### src/rtl/pattern_uart_pkg.sv
`default_nettype none
// ============================================================================
// Module      : pattern_uart_pkg
// Description : Shared types and constants for the pattern UART transmitter.
// Revision    : 1.0 - initial release
// ============================================================================
package pattern_uart_pkg;

  // Transmitter frame states
  typedef enum logic [1:0] {
    IDLE  = 2'd0,
    START = 2'd1,
    DATA  = 2'd2,
    STOP  = 2'd3
  } state_t;

  localparam int DATA_BITS            = 8;
  localparam int DEFAULT_CLKS_PER_BIT = 50;

endpackage : pattern_uart_pkg
`default_nettype wire

### src/rtl/pattern_uart_tx_if.sv
`default_nettype none
// ============================================================================
// Module      : pattern_uart_tx_if
// Description : Pattern bus in, UART line and status out.
// Revision    : 1.0 - initial release
// ============================================================================
interface pattern_uart_tx_if;
  import pattern_uart_pkg::*;

  logic [DATA_BITS-1:0] pat_in;
  logic                 tx;
  logic                 busy;
  logic                 overrun;

  // Pattern source / UART observer side
  modport master (output pat_in, input tx, input busy, input overrun);
  // Transmitter side
  modport slave  (input pat_in, output tx, output busy, output overrun);

endinterface : pattern_uart_tx_if
`default_nettype wire

### src/rtl/pattern_uart_tx_baud_tick.sv
`default_nettype none
// ============================================================================
// Module      : baud_tick
// Description : Bit-period counter; tick is high on the last cycle of a bit.
// Revision    : 1.0 - initial release
// ============================================================================
module baud_tick #(
  parameter int CLKS_PER_BIT = 50
) (
  input  wire logic clk,
  input  wire logic rst,
  input  wire logic clear,
  output logic      tick
);

  localparam int CNT_W = $clog2(CLKS_PER_BIT);
  localparam logic [CNT_W-1:0] LAST = CNT_W'(CLKS_PER_BIT - 1);

  logic [CNT_W-1:0] baud_cnt;

  assign tick = (baud_cnt == LAST);

  // Count 0..CLKS_PER_BIT-1 and wrap; held at zero while cleared
  always_ff @(posedge clk) begin
    if (rst || clear) begin
      baud_cnt <= '0;
    end else if (tick) begin
      baud_cnt <= '0;
    end else begin
      baud_cnt <= baud_cnt + 1'b1;
    end
  end

endmodule : baud_tick
`default_nettype wire

### src/rtl/pattern_uart_tx.sv
`default_nettype none
// ============================================================================
// Module      : pattern_uart_tx
// Description : Serialises every change of the LED pattern bus as an 8N1
//               UART frame, with a one-deep pending buffer and sticky overrun.
// Revision    : 1.0 - initial release
// ============================================================================
module pattern_uart_tx
  import pattern_uart_pkg::*;
#(
  parameter int CLKS_PER_BIT = DEFAULT_CLKS_PER_BIT
) (
  input  wire logic          clk,
  input  wire logic          rst,
  pattern_uart_tx_if.slave   bus
);

  localparam int BIT_W = $clog2(DATA_BITS);
  localparam logic [BIT_W-1:0] LAST_BIT = BIT_W'(DATA_BITS - 1);

  state_t               state;
  logic [DATA_BITS-1:0] pat_q;
  logic [DATA_BITS-1:0] shift;
  logic [DATA_BITS-1:0] pend_data;
  logic                 pend_vld;
  logic [BIT_W-1:0]     bit_cnt;

  logic tick;
  logic baud_clear;
  logic change;
  logic frame_end;
  logic consumed;
  logic direct;
  logic capture;

  assign change     = (bus.pat_in != pat_q);
  assign baud_clear = (state == IDLE);
  assign frame_end  = (state == STOP) && tick;
  // Pending entry leaves for the next frame at this edge
  assign consumed   = frame_end && pend_vld;
  // Frame end with nothing pending: a change goes straight to the shifter
  assign direct     = frame_end && !pend_vld;
  assign capture    = (state != IDLE) && change && !direct;

  baud_tick #(
    .CLKS_PER_BIT (CLKS_PER_BIT)
  ) u_baud_tick (
    .clk   (clk),
    .rst   (rst),
    .clear (baud_clear),
    .tick  (tick)
  );

  // Change detect, frame FSM with registered tx/busy, pending buffer
  always_ff @(posedge clk) begin
    if (rst) begin
      state       <= IDLE;
      pat_q       <= '0;
      shift       <= '0;
      pend_data   <= '0;
      pend_vld    <= 1'b0;
      bit_cnt     <= '0;
      bus.tx      <= 1'b1;
      bus.busy    <= 1'b0;
      bus.overrun <= 1'b0;
    end else begin
      pat_q <= bus.pat_in;

      case (state)
        IDLE: begin
          bus.tx <= 1'b1;
          if (change) begin
            shift    <= bus.pat_in;
            bit_cnt  <= '0;
            state    <= START;
            bus.tx   <= 1'b0;
            bus.busy <= 1'b1;
          end
        end
        START: begin
          if (tick) begin
            state  <= DATA;
            bus.tx <= shift[0];
          end
        end
        DATA: begin
          if (tick) begin
            if (bit_cnt == LAST_BIT) begin
              state  <= STOP;
              bus.tx <= 1'b1;
            end else begin
              // tx follows the bit that becomes shift[0] after this shift
              shift   <= shift >> 1;
              bit_cnt <= bit_cnt + 1'b1;
              bus.tx  <= shift[1];
            end
          end
        end
        STOP: begin
          if (tick) begin
            bit_cnt <= '0;
            if (pend_vld) begin
              shift  <= pend_data;
              state  <= START;
              bus.tx <= 1'b0;
            end else if (change) begin
              shift  <= bus.pat_in;
              state  <= START;
              bus.tx <= 1'b0;
            end else begin
              state    <= IDLE;
              bus.busy <= 1'b0;
              bus.tx   <= 1'b1;
            end
          end
        end
        default: begin
          state <= IDLE;
        end
      endcase

      if (capture) begin
        pend_data <= bus.pat_in;
        pend_vld  <= 1'b1;
        if (pend_vld && !consumed) begin
          bus.overrun <= 1'b1;
        end
      end else if (consumed) begin
        pend_vld <= 1'b0;
      end
    end
  end

endmodule : pattern_uart_tx
`default_nettype wire
### src/flat_wrapper.sv
// flat-port wrapper written by rule: the top's interface ports become plain ports
module pattern_uart_tx_flat import pattern_uart_pkg::*;
#(
  parameter int CLKS_PER_BIT = DEFAULT_CLKS_PER_BIT
)
  (clk, rst, bus_pat_in, bus_tx, bus_busy, bus_overrun);
  pattern_uart_tx_if bus_i ();
  input  wire logic clk;
  input  wire logic rst;
  input wire logic [$bits(bus_i.pat_in)-1:0] bus_pat_in;
  output wire logic [$bits(bus_i.tx)-1:0] bus_tx;
  output wire logic [$bits(bus_i.busy)-1:0] bus_busy;
  output wire logic [$bits(bus_i.overrun)-1:0] bus_overrun;
  assign bus_i.pat_in = bus_pat_in;
  assign bus_tx = bus_i.tx;
  assign bus_busy = bus_i.busy;
  assign bus_overrun = bus_i.overrun;
  pattern_uart_tx #(.CLKS_PER_BIT(CLKS_PER_BIT)) u_core (.clk(clk), .rst(rst), .bus(bus_i));
endmodule
### config.mk
export PLATFORM = asap7
export DESIGN_NAME = pattern_uart_tx_flat
export DESIGN_NICKNAME = d
export VERILOG_FILES = /design/src/rtl/pattern_uart_pkg.sv /design/src/rtl/pattern_uart_tx_if.sv /design/src/rtl/pattern_uart_tx_baud_tick.sv /design/src/rtl/pattern_uart_tx.sv /design/src/flat_wrapper.sv
export SDC_FILE = /design/constraint.sdc
export NUM_CORES = 1
export LEC_CHECK = 0
export ABC_AREA = 0
export ABC_CLOCK_PERIOD_IN_PS = 700
export BUFFER_PORTS_ARGS = -buffer_cell BUFx2_ASAP7_75t_R
export CAP_MARGIN = 40
export CORE_ASPECT_RATIO = 0.9
export CORE_MARGIN = 0.5
export CORE_UTILIZATION = 59
export CORNER = TC
export CTS_CLUSTER_SIZE = 25
export DETAILED_ROUTE_END_ITERATION = 16
export PLACE_DENSITY = 0.79
export SLEW_MARGIN = 25
export SYNTH_ARGS = -nofsm -noshare
export SYNTH_HDL_FRONTEND = slang
export SYNTH_SLANG_ARGS = --single-unit
### constraint.sdc
# times in ps, capacitances in fF
create_clock -name clk -period 700 [get_ports clk]
set_clock_uncertainty 10 [all_clocks]
set_input_delay 0 -clock clk [delete_from_list [all_inputs] [get_ports clk]]
set_output_delay 0 -clock clk [all_outputs]
set_load 5 [all_outputs]
==> summary.txt, run 1 <==
GLOBAL ROUTING
--------------------------------------------------------------------------------
Maximum number of pins on one net before global-route repair                  29
Final global-route overflow total                                              0
Global-route usage over all layers                                         0.108
Vias in the first global route                                              1963
Global-route wire length before repair                                    864 µm

SYNTHESIS
--------------------------------------------------------------------------------
Number of distinct library cells after synthesis                              29
Nets in the synthesized netlist                                              231
Number of register bits inferred by synthesis                                 39
Ys flop type                                                            DFFHQNx1
Cell area after synthesis                                               29.8 µm²
Top cells by area, synth                                            DFFHQNx1, NAND2x1, OA211x2
Area share of the leading cell type in the synthesized netlist             0.382
Part of the Yosys area used for sequential elements                        0.382
Instance count of the mapped netlist                                         221
Mean instance size in the synthesized netlist                          0.135 µm²
YS warnings                                                                    1
Share of synthesized flip-flops with an asynchronous set or reset              0
Most frequent cells after synthesis                                 DFFHQNx1, NAND2x1, AND2x2
Most frequent cell after synthesis                                      DFFHQNx1
Leading area contributor after synthesis                                DFFHQNx1

TIMING
--------------------------------------------------------------------------------
Post-route fraction of the period consumed by the critical path            0.489
Final setup slack of the worst path                                       358 ps
Worst-Margin Slew                                                         163 ps
Total negative slack for setup checks                                       0 ps
Final setup vio count                                                          0
FMAX                                                                    2920 MHz
Headroom to the max-slew limit                                             0.492
Total count of hold-check failures in the final report                         0
Number of slew-limit violations in the final report                            0
Final critical delay including setup and external delays                  342 ps
RSZ-0062 raised after global routing                                          no

CLOCK NETWORK
--------------------------------------------------------------------------------
Number of gates resized after CTS                                              0
Number of clock buffers inserted by TritonCTS                                  5
Clock root buffer                                                          BUFx2
H-tree level count                                                             2
Clock-pin transition on the worst setup and hold timing paths              40 ps
Worst-Skew Late Latency                                                    55 ps
Number of clock sinks                                                         39
Maximum buffer depth of the clock tree                                         2
TritonCTS clock tree                                                       built

STATUS
--------------------------------------------------------------------------------
Result of the run                                                      completed

DIE
--------------------------------------------------------------------------------
Effective utilization at floorplan                                         0.621
Total core area                                                         47.9 µm²
Die width                                                                8.49 µm
I/O pin count                                                                 13
Die Height                                                               7.74 µm
Standard-cell row count                                                       24
Die area                                                                65.7 µm²

FINAL LAYOUT
--------------------------------------------------------------------------------
Post-synthesis to final-layout area growth                                 15.6%
Sequential cell area                                                    11.4 µm²
Post-layout net count                                                        271
Proportion of layout cells with a drive suffix above 1                     0.439
Number of antenna diodes                                                       0
Post-route non-filler standard cell count                                    310
Footprint of the multi-input gates                                      16.4 µm²
Fillers                                                                      243

PLACED DESIGN
--------------------------------------------------------------------------------
Count of input and output buffers                                             12
Number of placed instances, taps included                                    269
Final Wtd Congestion                                                       0.531
Final HPWL from detailed placement                                        350 µm
Worst slack after detailed placement                                      365 ps

WORST SETUP PATH
--------------------------------------------------------------------------------
Startpoint class of the critical path                                  flip-flop
Cell with the biggest individual delay on the critical path              AO221x1
Worst setup path class                                                reg -> reg
Crit path DAT                                                             375 ps
Category of the worst setup path capture point                         flip-flop
Buffers & Inverters on Critical Path                                           0
Crit-path max cell delay                                                  105 ps
Source of the critical timing path                                  u_core.pat_q[4]
Reg-to-Reg End                                                      u_core.pend_data[1]
Kind of cell with the highest combined delay on the critical path   compound AO/OA/AOI/OAI gates
Ordered list of cells on the worst path                             XOR2x2, AND4x1, AO221x1, OA211x2
Maximum fanout along the worst path                                           17
Worst reg2reg path startpoint                                       u_core.pat_q[4]
Cell count of the worst reg-to-reg path                                        4
Stages on worst setup path                                                     4
Worst reg2reg setup slack                                                 358 ps
Req. time, crit path                                                      732 ps

ROUTE
--------------------------------------------------------------------------------
Final routed DRC violation total                                               0
Drt pass-1 iters                                                               4
Routed vias                                                                 2108
Number of antenna-violating nets in the routed design                          0
1st-iter DRT viols                                                            68
Routed WL                                                                 534 µm
Via density                                                                 6.80
Detail-routed net length per standard cell                               1.72 µm

WORST HOLD PATH
--------------------------------------------------------------------------------
Hold EP                                                             u_core.pend_data[3]
Hold-critical path depth                                                       4
Min-delay worst type                                                   in -> reg
Min-Delay Startpoint                                                bus_pat_in[3]

POWER
--------------------------------------------------------------------------------
Power density over the cells                                         4700 mW/mm²
VDD IR max                                                               1290 µV
Leakage power figure                                                     27.7 nW

JOB
--------------------------------------------------------------------------------
Reported max-cap violation count                                               0

## cells in the final DEF (no fill, tap or decap)
cell	count
AND5x2	1
AO221x1	1
AND2x2	22
OR3x1	7
OAI21x1	3
AOI21x1	5
OA21x2	2
OR2x4	7
AND3x1	6
NAND2x1	23
NOR2x2	1
INVx1	18
NOR3x1	1
OAI22x1	7
OR4x1	1
XOR2x2	10
AO32x1	3
OR2x2	1
BUFx4f	1
BUFx24	1
BUFx2	50
AOI221x1	2
AOI22x1	1
DFFHQNx1	39
AOI211x1	2
NOR2x1	4
INVx5	1
AO21x1	14
BUFx6f	1
AND4x1	10
OA211x2	17
## how the worst max path moves through the flow
stage | end | slack [ps]
2_1_floorplan | u_core.pend_data[6] | 423
3_3_place_gp | u_core.pend_data[4] | 370
3_5_place_dp | u_core.pend_data[4] | 365
4_1_cts | u_core.pend_data[1] | 361
5_1_grt | u_core.pend_data[1] | 348
6_report | u_core.pend_data[1] | 358
## kinds of logic (layout without fill, tap and decap cells)
| group | count (synthesis) | count (layout) | share of synthesized area |
|---|---|---|---|
| flops | 39 | 39 | 0.382 |
| simple gates | 84 | 84 | 0.270 |
| xor+xnor | 10 | 10 | 0.0538 |
| buf+inv | 31 | 72 | 0.0671 |
| compound gates | 57 | 57 | 0.227 |
## metal layers
layer / vias to the layer above / GRT usage / part of all wire / wire length, µm
M1: 846 / - / - / -
M2: 1130 / 0.252 / 0.39 / 210
M3: 115 / 0.212 / 0.50 / 266
M4: 17 / 0.0256 / 0.077 / 41
M5: 0 / 0.0345 / 0.030 / 16
M6: 0 / 0 / 0 / 0
M7: - / 0 / 0 / 0
## power breakdown
part	internal [mW]	switching (mW)	total (mW)	leakage [nW]
logic	0.0188	0.0154	0.0342	17.6
registers	0.0728	0.00624	0.0791	8.79
clock network	0.0249	0.0237	0.0486	1.32
## state kept, by name, indices dropped and copies added, names as in the netlist
register and flops:
u_core.state 2, u_core.bit_cnt 3, u_core.bus.overrun 1, u_core.bus.tx 1, u_core.u_baud_tick.baud_cnt 6, u_core.pat_q 8, u_core.pend_data 8, u_core.bus.busy 1
u_core.pend_vld 1, u_core.shift 8
## what timing repair did
item	in CTS	in global routing
hold buffers	30	3
hold endpoints to repair	24	3
setup buffers	0	0
## worst reg2reg max path, stage by stage (launching register included)
cell      delay [ps]
DFFHQNx1          60
XOR2x2            37
AND4x1            65
AO221x1          107
OA211x2           51
## per-stage QoR
step                      power, mW  utilization  hold slack (ps)  cell area, µm²
final                         0.162        0.718             2.00            34.4
after global routing          0.166        0.718            0.764            34.4
after CTS                     0.161        0.714            0.142            34.2
after detailed placement      0.112        0.647             20.5            31.0
after global placement        0.111        0.644             20.5            30.9
after floorplan               0.110            -            -2.97            29.8
## layout make-up
| cell class | count | share of cell area |
|---|---|---|
| Multi-Input combinational cell | 151 | 0.477 |
| Sequential cell | 39 | 0.330 |
| Timing Repair Buffer | 46 | 0.0995 |
| Tap cell | 48 | 0.0407 |
| Clock buffer | 7 | 0.0267 |
| Inverter | 18 | 0.0229 |
| Clock inverter | 1 | 0.00296 |
Power figures use the tool's default switching activity.
==> inputs of run 2 (changes only) <==
- ABC_CLOCK_PERIOD_IN_PS: 700 -> 345
- clock period: 700 -> 345 ps (I/O delays scaled with it)
==> run 2 against run 1 <==
  * Worst setup slack worse by 320 ps
  * Register-to-register slack worse by 320 ps
  * Via count is 2.7% higher
  * Count of clock-buffer cells in the layout is 2 lower
  * Die area stayed put
  * Maximum frequency is 12% higher
  * Global-route usage is 0.22 points higher
  * Final cell count is 2.3% higher
  * Power is 87% higher
  * Core utilization is 0.52 points higher
  * Hold slack worse by 0.71 ps
  * Critical path depth is 2 higher
==> summary.txt, run 2 (synthesized netlist as in run 1, its figures left out) <==
WORST SETUP PATH
--------------------------------------------------------------------------------
Buffers & Inverters on Critical Path                                           1
Crit-path max cell delay                                                   64 ps
Ordered list of cells on the worst path                             XOR2x2, AND4x1, AO221x1, BUFx3, NAND2x1, OA211x2
Worst setup path class                                                reg -> reg
Category of the worst setup path capture point                         flip-flop
Stages on worst setup path                                                     6
Req. time, crit path                                                      391 ps
Kind of cell with the highest combined delay on the critical path   compound AO/OA/AOI/OAI gates
Cell count of the worst reg-to-reg path                                        6
Crit path DAT                                                             350 ps
Cell with the biggest individual delay on the critical path               AND4x1
Startpoint class of the critical path                                  flip-flop
Maximum fanout along the worst path                                           17

DIE
--------------------------------------------------------------------------------
Total core area                                                         47.9 µm²
Die Height                                                               7.74 µm
Effective utilization at floorplan                                         0.621
Die width                                                                8.49 µm
I/O pin count                                                                 13
Standard-cell row count                                                       24
Die area                                                                65.7 µm²

TIMING
--------------------------------------------------------------------------------
Total negative slack for setup checks                                       0 ps
Total count of hold-check failures in the final report                         0
Number of slew-limit violations in the final report                            0
Post-route fraction of the period consumed by the critical path            0.882
Final critical delay including setup and external delays                  304 ps
RSZ-0062 raised after global routing                                          no
Headroom to the max-slew limit                                             0.653
Final setup slack of the worst path                                      40.6 ps
Final setup vio count                                                          0
Worst hold margin                                                        1.29 ps
Worst-Margin Slew                                                         111 ps
FMAX                                                                    3290 MHz

CLOCK NETWORK
--------------------------------------------------------------------------------
Number of clock buffers inserted by TritonCTS                                  5
Number of gates resized after CTS                                              0
Number of clock sinks                                                         39
Worst-Skew Late Latency                                                    56 ps
Clock root buffer                                                          BUFx2
H-tree level count                                                             2
Setup Buffers After CTS                                                        0
Maximum buffer depth of the clock tree                                         2
Clock-pin transition on the worst setup and hold timing paths              42 ps
TritonCTS clock tree                                                       built
Number of hold-repair buffers added at the cts stage                          32

JOB
--------------------------------------------------------------------------------
Reported max-cap violation count                                               0

GLOBAL ROUTING
--------------------------------------------------------------------------------
Final global-route overflow total                                              0
Global-route usage over all layers                                         0.110
Global-route wire length before repair                                    886 µm
Vias in the first global route                                              2031
Maximum number of pins on one net before global-route repair                  29

PLACED DESIGN
--------------------------------------------------------------------------------
Worst slack after detailed placement                                     48.4 ps
Placement Cell Area                                                     31.5 µm²
Number of placed instances, taps included                                    275
Final HPWL from detailed placement                                        351 µm
Final Wtd Congestion                                                       0.511
Count of input and output buffers                                             12

STATUS
--------------------------------------------------------------------------------
Result of the run                                                      completed

ROUTE
--------------------------------------------------------------------------------
Routed vias                                                                 2164
Final routed DRC violation total                                               0
Via density                                                                 6.83
Number of antenna-violating nets in the routed design                          0
Drt pass-1 iters                                                               2
Routed WL                                                                 533 µm
Detail-routed net length per standard cell                               1.68 µm
1st-iter DRT viols                                                            45

FINAL LAYOUT
--------------------------------------------------------------------------------
Commonest non-fill, non-tap cells in the layout                     BUFx2, DFFHQNx1, NAND2x1
Final design area excluding fillers                                     34.7 µm²
Proportion of layout cells with a drive suffix above 1                     0.454
Post-route non-filler standard cell count                                    317
Most common cell after layout, fill and taps aside                         BUFx2
Registers with the most flip-flops                                  u_core.pat_q (8), u_core.pend_data (8), u_core.shift (8)
Post-layout net count                                                        278
Post-synthesis to final-layout area growth                                 16.4%
Number of antenna diodes                                                       0

POWER
--------------------------------------------------------------------------------
Leakage power figure                                                     28.1 nW
VDD IR max                                                               2690 µV
Power density over the cells                                         8740 mW/mm²

WORST HOLD PATH
--------------------------------------------------------------------------------
Hold-critical path depth                                                       4
Min-delay worst type                                                   in -> reg

==> run 2: cell count changes in the layout (fill, tap and decap cells not counted), sizes merged <==
cell  previous run  this run
INV             19        21
BUF             53        58
==> run 2: through the flow <==
stage / power, mW / util
after floorplan: 0.222 / -
after global placement: 0.228 / 0.656
after detailed placement: 0.229 / 0.656
after CTS: 0.301 / 0.719
after global routing: 0.310 / 0.723
final: 0.303 / 0.723
==> run 2: routing by layer <==
metal | up-vias | GRT usage | wire [µm]
M1 | 860 | - | -
M6 | 0 | 0 | 0
M5 | 0 | 0.0297 | 11
M7 | - | 0 | 0
M4 | 12 | 0.0270 | 49
M3 | 136 | 0.222 | 272
M2 | 1156 | 0.254 | 200
==> run 2: worst paths after layout <==
| path | start | to | slack (ps) |
|---|---|---|---|
| setup / recovery | u_core.pat_q[1] | u_core.pend_data[4] | 41 |
| hold / removal | bus_pat_in[4] | u_core.pend_data[4] | 1 |
| setup reg to reg | u_core.pat_q[1] | u_core.pend_data[4] | 41 |
| hold reg to reg | u_core.bus.tx | u_core.bus.tx | 41 |
==> run 2: layout make-up <==
class	instances	area, µm²
Clock buffer	5	0.365
Clock inverter	3	0.292
Fill cell	231	13.3
Inverter	18	0.787
Multi-Input combinational cell	151	16.4
Sequential cell	39	11.4
Tap cell	48	1.40
Timing Repair Buffer	53	4.04
==> run 2: worst min-delay path, delay by kind of cell <==
kind	cells	cell delay (ps)
AO/OA/AOI/OAI	1	30
buffers and inverters	3	56
==> run 2: power by group <==
part / switching (mW) / internal, mW
sequential: 0.0118 / 0.148
combinational: 0.0324 / 0.0401
clock: 0.0510 / 0.0201
==> inputs of run 3 (changes only) <==
- ABC_CLOCK_PERIOD_IN_PS: 345 -> 255
- CORE_UTILIZATION: 59 -> 54
- PLACE_DENSITY: 0.79 -> 0.77
- clock period: 345 -> 255 ps (I/O delays scaled with it)
==> run 3 against run 2 <==
  * The flow now finishes with violations (negative setup slack)
  * Sequential power rose by 35%
  * Die area rose by 8.1%
  * Global-route usage decreased by 0.054 points
  * Critical path depth unchanged
  * Count of clock-buffer cells in the layout up 1
  * Cell area rose by 12%
  * Critical path type unchanged
  * Highest routed layer unchanged
==> summary.txt, run 3 (synthesized netlist as in run 1, its figures left out) <==
STATUS
------------------------------------------------------------------------------
Result of the run                                                 complete, but fails checks
Failing checks                                                    negative setup slack

WORST SETUP PATH
------------------------------------------------------------------------------
Startpoint class of the critical path                                flip-flop
Maximum fanout along the worst path                                          8
Crit path DAT                                                           313 ps
Category of the worst setup path capture point                       flip-flop
Req. time, crit path                                                    301 ps
Worst setup path class                                              reg -> reg

GLOBAL ROUTING
------------------------------------------------------------------------------
Vias in the first global route                                            2169
Final global-route overflow total                                            0
Global-route wire length before repair                                  965 µm
Maximum number of pins on one net before global-route repair                25
Global-route usage over all layers                                       0.110

ROUTE
------------------------------------------------------------------------------
Number of antenna-violating nets in the routed design                        0
Drt pass-1 iters                                                             3
Routed WL                                                               588 µm
Via density                                                               6.42
Routed vias                                                               2319
Final routed DRC violation total                                             0
1st-iter DRT viols                                                          44
Detail-routed net length per standard cell                             1.63 µm

TIMING
------------------------------------------------------------------------------
Final setup vio count                                                       21
FMAX                                                                  3740 MHz
Post-route fraction of the period consumed by the critical path           1.05
RSZ-0062 raised after global routing                                       yes
Worst hold margin                                                      3.14 ps
Number of slew-limit violations in the final report                          0
Headroom to the max-slew limit                                           0.754
Total negative slack for setup checks                                  -158 ps
Final critical delay including setup and external delays                267 ps
Total count of hold-check failures in the final report                       0
Worst-Margin Slew                                                      78.6 ps
Final setup slack of the worst path                                   -12.3 ps

CLOCK NETWORK
------------------------------------------------------------------------------
Number of clock buffers inserted by TritonCTS                                5
Worst-Skew Late Latency                                                  57 ps
TritonCTS clock tree                                                     built
Clock-pin transition on the worst setup and hold timing paths            42 ps
Maximum buffer depth of the clock tree                                       2
Clock root buffer                                                        BUFx2
H-tree level count                                                           2
Number of clock sinks                                                       39

POWER
------------------------------------------------------------------------------
Final Power                                                             435 µW
VDD IR max                                                             2460 µV
Leakage power figure                                                   36.2 nW
Power density over the cells                                      11200 mW/mm²

FINAL LAYOUT
------------------------------------------------------------------------------
Registers with the most flip-flops                                u_core.pat_q (8), u_core.pend_data (8), u_core.shift (8)
Most common cell after layout, fill and taps aside                       BUFx2
Commonest non-fill, non-tap cells in the layout                   BUFx2, DFFHQNx1, BUFx3
Post-layout net count                                                      320
Proportion of layout cells with a drive suffix above 1                   0.550
Post-route non-filler standard cell count                                  361
Final design area excluding fillers                                   38.9 µm²
Number of antenna diodes                                                     0
Post-synthesis to final-layout area growth                               30.7%
Final core utilization                                                   0.742

PLACED DESIGN
------------------------------------------------------------------------------
Placement Cell Area                                                   34.1 µm²
Number of placed instances, taps included                                  303
Final Wtd Congestion                                                     0.503
Worst slack after detailed placement                                  -13.9 ps
Final HPWL from detailed placement                                      356 µm
Count of input and output buffers                                           12

DIE
------------------------------------------------------------------------------
I/O pin count                                                               13
Total core area                                                       52.5 µm²
Standard-cell row count                                                     25
Die area                                                              71.0 µm²
Die width                                                              8.83 µm
Die Height                                                             8.05 µm
Effective utilization at floorplan                                       0.568

WORST HOLD PATH
------------------------------------------------------------------------------
Min-delay worst type                                                 in -> reg

JOB
------------------------------------------------------------------------------
Reported max-cap violation count                                             0

==> run 3: cell types whose count changed in the layout (fill, tap and decap cells not counted), sizes merged <==
cell	delta
BUF	+43
INV	-1
==> run 3: path summary, 6_finish.rpt <==
check / start / end / slack (ps) / cells after the start
max reg2reg: u_core.pat_q[6] / u_core.pend_data[3] / -12 / 6
min reg2reg: u_core.bus.tx / u_core.bus.tx / 41 / 1
max: u_core.pat_q[6] / u_core.pend_data[3] / -12 / 6
min: rst / u_core.state[0] / 3 / 5
==> run 3: per-layer routing <==
metal | share of wire | vias up | GRT usage | wire length, µm
M1 | - | 944 | - | -
M2 | 0.40 | 1217 | 0.262 | 233
M3 | 0.49 | 143 | 0.213 | 290
M4 | 0.088 | 15 | 0.0211 | 52
M5 | 0.020 | 0 | 0.0360 | 12
M6 | 0 | 0 | 0 | 0
M7 | 0 | - | 0 | 0
==> run 3: worst max-delay path, cell delays in order (launching register included) <==
cell	delay, ps
DFFHQNx1	59
XOR2x2	36
AND4x2	43
AO221x1	44
BUFx6f	28
NAND2x1	9
OA211x2	35
==> run 3: power breakdown <==
part           internal (mW)  switching (mW)  total (mW)  leakage [nW]
sequential             0.200          0.0145       0.214          8.79
combinational         0.0704          0.0511       0.121          26.7
clock                 0.0315          0.0680      0.0996         0.708
total                  0.302           0.134       0.435          36.2
==> run 3: cell type report <==
class,count,area [µm²]
clock inverters,2,0.190
flip-flops and latches,39,11.4
clock buffers,6,0.481
repair buffers,95,8.03
multi-input cells,151,16.6
well taps,50,1.46
inverters,18,0.802
fillers,242,13.6
==> run 3: repair_timing <==
item	in CTS	in global routing
pin swaps	7	13
setup endpoints to repair	22	22
hold endpoints to repair	25	0
resized for setup	7	4
hold buffers	36	0
setup buffers	9	2
cloned	3	0
